[config.mk]
export PLATFORM = ihp-sg13g2
export DESIGN_NAME = drv_segment_bin2dec
export DESIGN_NICKNAME = d
export VERILOG_FILES = /design/src/rtl/drv_segment_bin2dec.sv
export SDC_FILE = /design/constraint.sdc
export NUM_CORES = 1
export LEC_CHECK = 0
export ABC_AREA = 1
export BUFFER_PORTS_ARGS = -buffer_cell sg13g2_buf_2
export CORE_MARGIN = 18
export CORE_UTILIZATION = 55
export DETAILED_ROUTE_END_ITERATION = 12
export PLACE_DENSITY = 0.79
export SLEW_MARGIN = 10
export SYNTH_ARGS = -nofsm -noshare
export SYNTH_HDL_FRONTEND = slang
export SYNTH_SLANG_ARGS = --single-unit
[constraint.sdc]
create_clock -name i_clk -period 2.7 [get_ports i_clk]
set_input_delay 0.135 -clock i_clk [delete_from_list [all_inputs] [get_ports i_clk]]
set_output_delay 0.135 -clock i_clk [all_outputs]
set_load 0.02 [all_outputs]
[src/rtl/drv_segment_bin2dec.sv]
// rtl/drv_segment_bin2dec.sv - sequential binary-to-BCD converter (double dabble, one bit per clock)
// Optional leading-zero blanking enabled by DRV_SEGMENT_BLANK_EN.
module drv_segment_bin2dec #(
    parameter int p_count = 4,
    parameter int p_width = 14
) (
    input  logic                      i_clk,
    input  logic                      i_rst_n,
    input  logic                      i_start,
    input  logic [p_width-1:0]        i_value,
    output logic                      o_busy,
    output logic                      o_done,
    output logic                      o_ovf,
    output logic [p_count-1:0][3:0]   o_digit,
    output logic [p_count-1:0]        o_blank
);

    localparam int c_cnt_w = $clog2(p_width + 1);

    typedef enum logic [1:0] {
        st_idle,
        st_shift,
        st_done
    } state_t;

    state_t                    state_q;
    logic [p_width-1:0]        shift_q;
    logic [p_count-1:0][3:0]   bcd_q;
    logic [p_count-1:0][3:0]   bcd_adj;
    logic [p_count-1:0][3:0]   bcd_next;
    logic                      ovf_q;
    logic                      carry_out;
    logic [c_cnt_w-1:0]        cnt_q;

    // Add-3 correction is per digit; carries never ripple between digits.
    always_comb begin
        bcd_adj = bcd_q;
        for (int i = 0; i < p_count; i++) begin
            if (bcd_q[i] >= 4'd5) begin
                bcd_adj[i] = bcd_q[i] + 4'd3;
            end
        end
        carry_out = bcd_adj[p_count-1][3];
        bcd_next  = {bcd_adj[p_count-1:0], shift_q[p_width-1]} & {(4*p_count){1'b1}};
    end

`ifdef DRV_SEGMENT_BLANK_EN
    logic [p_count-1:0] blank_calc;
    logic               zero_run;

    always_comb begin
        blank_calc = '0;
        zero_run   = 1'b1;
        for (int i = p_count - 1; i > 0; i--) begin
            zero_run      = zero_run & (bcd_q[i] == 4'd0);
            blank_calc[i] = zero_run;
        end
    end

    always_ff @(posedge i_clk or negedge i_rst_n) begin
        if (!i_rst_n) begin
            o_blank <= '0;
        end else if (state_q == st_done) begin
            o_blank <= ovf_q ? '0 : blank_calc;
        end
    end
`else
    assign o_blank = '0;
`endif

    always_ff @(posedge i_clk or negedge i_rst_n) begin
        if (!i_rst_n) begin
            state_q <= st_idle;
            shift_q <= '0;
            bcd_q   <= '0;
            ovf_q   <= 1'b0;
            cnt_q   <= '0;
            o_busy  <= 1'b0;
            o_done  <= 1'b0;
            o_ovf   <= 1'b0;
            o_digit <= '0;
        end else begin
            o_done <= 1'b0;
            case (state_q)
                st_idle: begin
                    if (i_start) begin
                        shift_q <= i_value;
                        bcd_q   <= '0;
                        ovf_q   <= 1'b0;
                        cnt_q   <= c_cnt_w'(p_width);
                        o_busy  <= 1'b1;
                        state_q <= st_shift;
                    end
                end
                st_shift: begin
                    bcd_q   <= bcd_next;
                    shift_q <= shift_q << 1;
                    ovf_q   <= ovf_q | carry_out;
                    cnt_q   <= cnt_q - c_cnt_w'(1);
                    // busy drops as we enter DONE so a start in DONE is visibly ignored
                    if (cnt_q == c_cnt_w'(1)) begin
                        o_busy  <= 1'b0;
                        state_q <= st_done;
                    end
                end
                st_done: begin
                    o_digit <= ovf_q ? {p_count{4'd9}} : bcd_q;
                    o_ovf   <= ovf_q;
                    o_done  <= 1'b1;
                    state_q <= st_idle;
                end
                default: state_q <= st_idle;
            endcase
        end
    end

endmodule

; ---- Yosys cells after proc, flatten, opt, wreduce, memory -nomap -nowiden
; Cells that the tools add are included.
[classes]
add_sub_neg = 5
eq_ne = 5
n_lt_le_gt_ge = 4
n_bitwise = 1
n_mux = 20
n_reduce_logical = 5
[op_table]
columns = cell, n
row1 = 16-bit two-way mux, 2
row2 = 16-bit one-hot mux with 2 select lines, 1
row3 = 14-bit one-hot mux with 2 select lines, 1
row4 = 4-bit two-way mux, 5
row5 = "4-bit by 2-bit adder with 4-bit output, second input constant", 4
row6 = "4-bit by 3-bit >= comparator with 1-bit output, second input constant", 4
row7 = 14-bit two-way mux, 1
row8 = 4-bit one-hot mux with 2 select lines, 1
row9 = "4-bit by 1-bit equality test with 1-bit output, second input constant", 1
row10 = 1-bit two-way mux, 4
row11 = 2-bit two-way mux, 2
row12 = "2-bit != test, second input constant", 2
row13 = 1-bit one-hot mux with 2 select lines, 2
row14 = 2-bit one-hot mux with 2 select lines, 1
row15 = 2-bit AND reduction, 2
row16 = "4-bit by 1-bit subtractor with 4-bit output, second input constant", 1
row17 = 3-bit AND reduction, 1
row18 = "2-bit by 1-bit equality test with 1-bit output, second input constant", 1
row19 = "2-bit equality test, second input constant", 1
row20 = 2-bit logical NOT, 1
row21 = 2-bit nonzero test, 1
row22 = 1-bit OR, 1
[totals]
reg_bits = 56
output_inout_bits = 23
word_cells = 55
in_bits = 17

; ---- Logic depth before layout (Yosys ltp)
[depth]
ltp_word = 4
mapped_depth = 9
mapped_depth_nobuf = 9

; ---- Least setup slack after synthesis
; Ideal clock, no wire load.
[synth_path]
path_type = flip-flop to flip-flop
start = register state_q[0]
end = register shift_q[10]
setup_ns = 0.129
required_time_ns = 2.571
period_less_slack_ns = 0.874
path_slack_ns = 1.826
path_stages_with_launch = 7
arrival_ns = 0.746
n_path_buf = 1
cell_sequence = dfrbpq_1 o21ai_1 nor2_2 inv_2 buf_8 nor2_1 nor3_1
[synth_via]
elab_chain_cells = 3
elab_cells_between_ends = 6
classes_between = eq/ne: 2 / mux: 1 / reduce/logical: 3
[synth_lines]
columns = element, line
row1 = "start, declared", 26  ; state_t state_q;
row2 = "start signal, assigned", 73  ; state_q <= st_idle;
row3 = "start signal, assigned", 92  ; state_q <= st_shift;
row4 = "start signal, assigned", 103  ; state_q <= st_done;
row5 = 2-bit by 1-bit equality test with 1-bit output or 2-bit logical NOT (tied branches), 84  ; case (state_q)
row6 = 2-bit nonzero test (no line) or 2-bit != test (tied branches), n/a
row7 = 2-bit AND reduction (no line), n/a
row8 = "end signal, assigned", 87  ; shift_q <= i_value;
row9 = "end signal, assigned", 97  ; shift_q <= shift_q << 1;
row10 = "end, declared", 27  ; logic [p_width-1:0] shift_q;
; Parallel ways exist; a longest one is shown, timed or not.
; A chain may end at the register's enable or synchronous reset.

; ---- Worst setup path after layout
[layout_path]
start = register state_q[0]
end = register shift_q[6]
; Same word-level chain as after synthesis.

==> reports/results.tsv <==
metric	value	unit
status	finished clean	
first-pass detailed-route iteration total	4	
Routed wire per std cell	22.29	um
Final ANT Viol Nets	0	
Area after DPL	0.004944	mm2
slowest cell on the critical path	o21ai_1	
RD Place Congestion	0.4876	
Max IR drop VDD	21.00	mV
clock latency on the worst-skew pair	230	ps
delay-heaviest family, CP	simple AND/OR/NAND/NOR gates	
leakage	199.6	nW
Metal4 wire length	112	um
hold path startpoint	i_value[0]	
most frequent cells in the layout	56 x nand2_1, 56 x dfrbpq_1, 39 x nor2_1	
post-route design area	0.005075	mm2
placed insts	329	
CTS Hold Bufs	0	
share of cells above drive strength 1	14.50	%
Pwr Density	563.2	mW/mm2
Synth Instances	282	
buffers and inverters on the worst path	2	
DRT iter0 DRCs	78	
Max Fclk	844.6	MHz
CTS tree	built	
Worst Max-Slew Pin Slew	248.1	ps
Syn Area/Cell	16.18	um2
Sink Count	56	
Layout Utilization	64.34	%
CP Max Fanout	8	
Die X-Extent	127.1	um
Vias	1991	
Cell Count, Final, Fillers Out	338	
HP Class	in -> reg	
num ports	40	
number of max-cap violations	0	
DRC	0	
TNS Setup	0	ps
num rows	23	
critical path type	reg -> reg	
period utilisation layout	43.85	%
Vias per Instance	5.891	
ranking of synthesized cells by area	dfrbpq_1 60%, nand2_1 8.9%, nor2_1 6.2%, o21ai_1 5.2%, inv_1 4.2%	
PortBufs	35	
sequential fraction of the synthesis area	60.15	%
minimum clock period	1184	ps
Yosys reg bits	56	
initial antenna violation count	0	
Clock transition at path regs	50	ps
setup slack, reg-to-reg	1520	ps
pin count of the biggest net entering global routing	9	
die area	0.01615	mm2
GRT Total Usage	6.687	%
TritonCTS Buffers	9	
Core ar.	0.007887	mm2
top_reg_cell synth	dfrbpq_1	
nets	357	
first-pass GRT wire length	12.12	mm
Metal3 Routed Length	3.575	mm
die extent in y	127.1	um
critical path's largest stage delay	240	ps
clk buf depth	2	
Max Slew Vio Count	0	
CP Data Arrival Time	1280	ps
Initial Utilization	57.83	%
post-synthesis cell area	0.004561	mm2
worst hold slack	63.77	ps
detailed placement HPWL	5.781	mm
worst r2r src	state_q[0]	
setup repair bufs after CTS	0	
final hold vios	0	
final WL	7.534	mm
clock skew	8.544	ps
GR Overflow Total	0	
# diodes	0	
Root Driver	buf_4	
Setup crit start	state_q[0]	
area leader, netlist	dfrbpq_1	
CP Data Required Time	2800	ps
max-fanout violation count	0	
Final Setup Violations	0	
Worst Setup End Kind	flip-flop	
post-CTS sizing	0	
Tap Count	0	
crit path cell chain	o21ai_1, nor2_2, inv_2, buf_1, nor2_1, nor3_1	
Synth-to-Final Area Change	11.26	%
vias in the first global route	2004	
count of cell types in the netlist	22	
top-area cell type share of the netlist area	60.15	%
H-tree depth	3	
RSZ-0062 raised after global routing	no	
crit path launch type	flip-flop	
YS warnings	1	
Slew HR	90.11	%
DRT Metal2 WL	3.846	mm
worst min-delay path: cells and delay by family:
family | cells | cell delay [ps]
buffers and inverters | 1 | 60
AOI/OAI and AO/OA | 1 | 40
and+or+nand+nor | 1 | 40
sequential cells by signal (all words and copies together), names as in the netlist:
signal   cells
o_done       1
state_q      2
ovf_q        1
o_ovf        1
cnt_q        4
bcd_q       16
o_busy       1
o_digit     16
shift_q     14
final timing paths:
path                       cells past startpoint          end
max                                            6   shift_q[6]
min                                            3   shift_q[0]
max reg2reg                                    6   shift_q[6]
min reg2reg                                    2  o_digit[14]
max in group asynchronous                      4  shift_q[13]
min in group asynchronous                      1   shift_q[8]
cell type report:
class	instances	area (um2)
repair buffers	56	469.9
flip-flops and latches	56	2743
clock buffers	9	130.6
fillers	411	2812
inverters	37	205.0
multi-input cells	176	1497
tie cells	4	29.03
cell families after synthesis:
family / Yosys count / share of synthesized area (%)
AO/OA/AOI/OAI: 44 / 9.301
XOR/XNOR: 5 / 1.591
buffers and inverters: 49 / 6.882
flip-flops: 56 / 60.15
other: 1 / 0.1591
AND/OR/NAND/NOR: 127 / 21.92
routing by layer:
metal   track usage, %  share of wire [%]  up-vias
Metal3           10.69                 47       31
Metal4         0.08897                1.5        0
Metal5               0                  0        -
Metal2           16.70                 51      906
Metal1               -                  -     1054
metrics by stage:
step	setup slack, ps	power, mW
2_1_floorplan	1826	2.326
3_3_place_gp	1595	2.548
3_5_place_dp	1523	2.579
4_1_cts	1503	2.865
5_1_grt	1385	3.025
6_report	1516	2.858
power breakdown:
part           total (mW)  internal [mW]  switching, mW
Combinational       0.819          0.317          0.502
Clock               0.290          0.123          0.167
Sequential           1.75           1.61          0.139
Total                2.86           2.05          0.807
synth_stat cells, types with 2 or more instances:
cell      instances
xnor2_1           4
a21oi_1           7
nand3_1          12
dfrbpq_1         56
a22oi_1           9
inv_2             2
nor2_2            2
nor3_1           12
nand2_1          56
inv_1            35
buf_1             8
buf_2             3
nand3b_1          4
nor2_1           39
o21ai_1          26
Note: power is estimated with default switching activity, not from simulation.
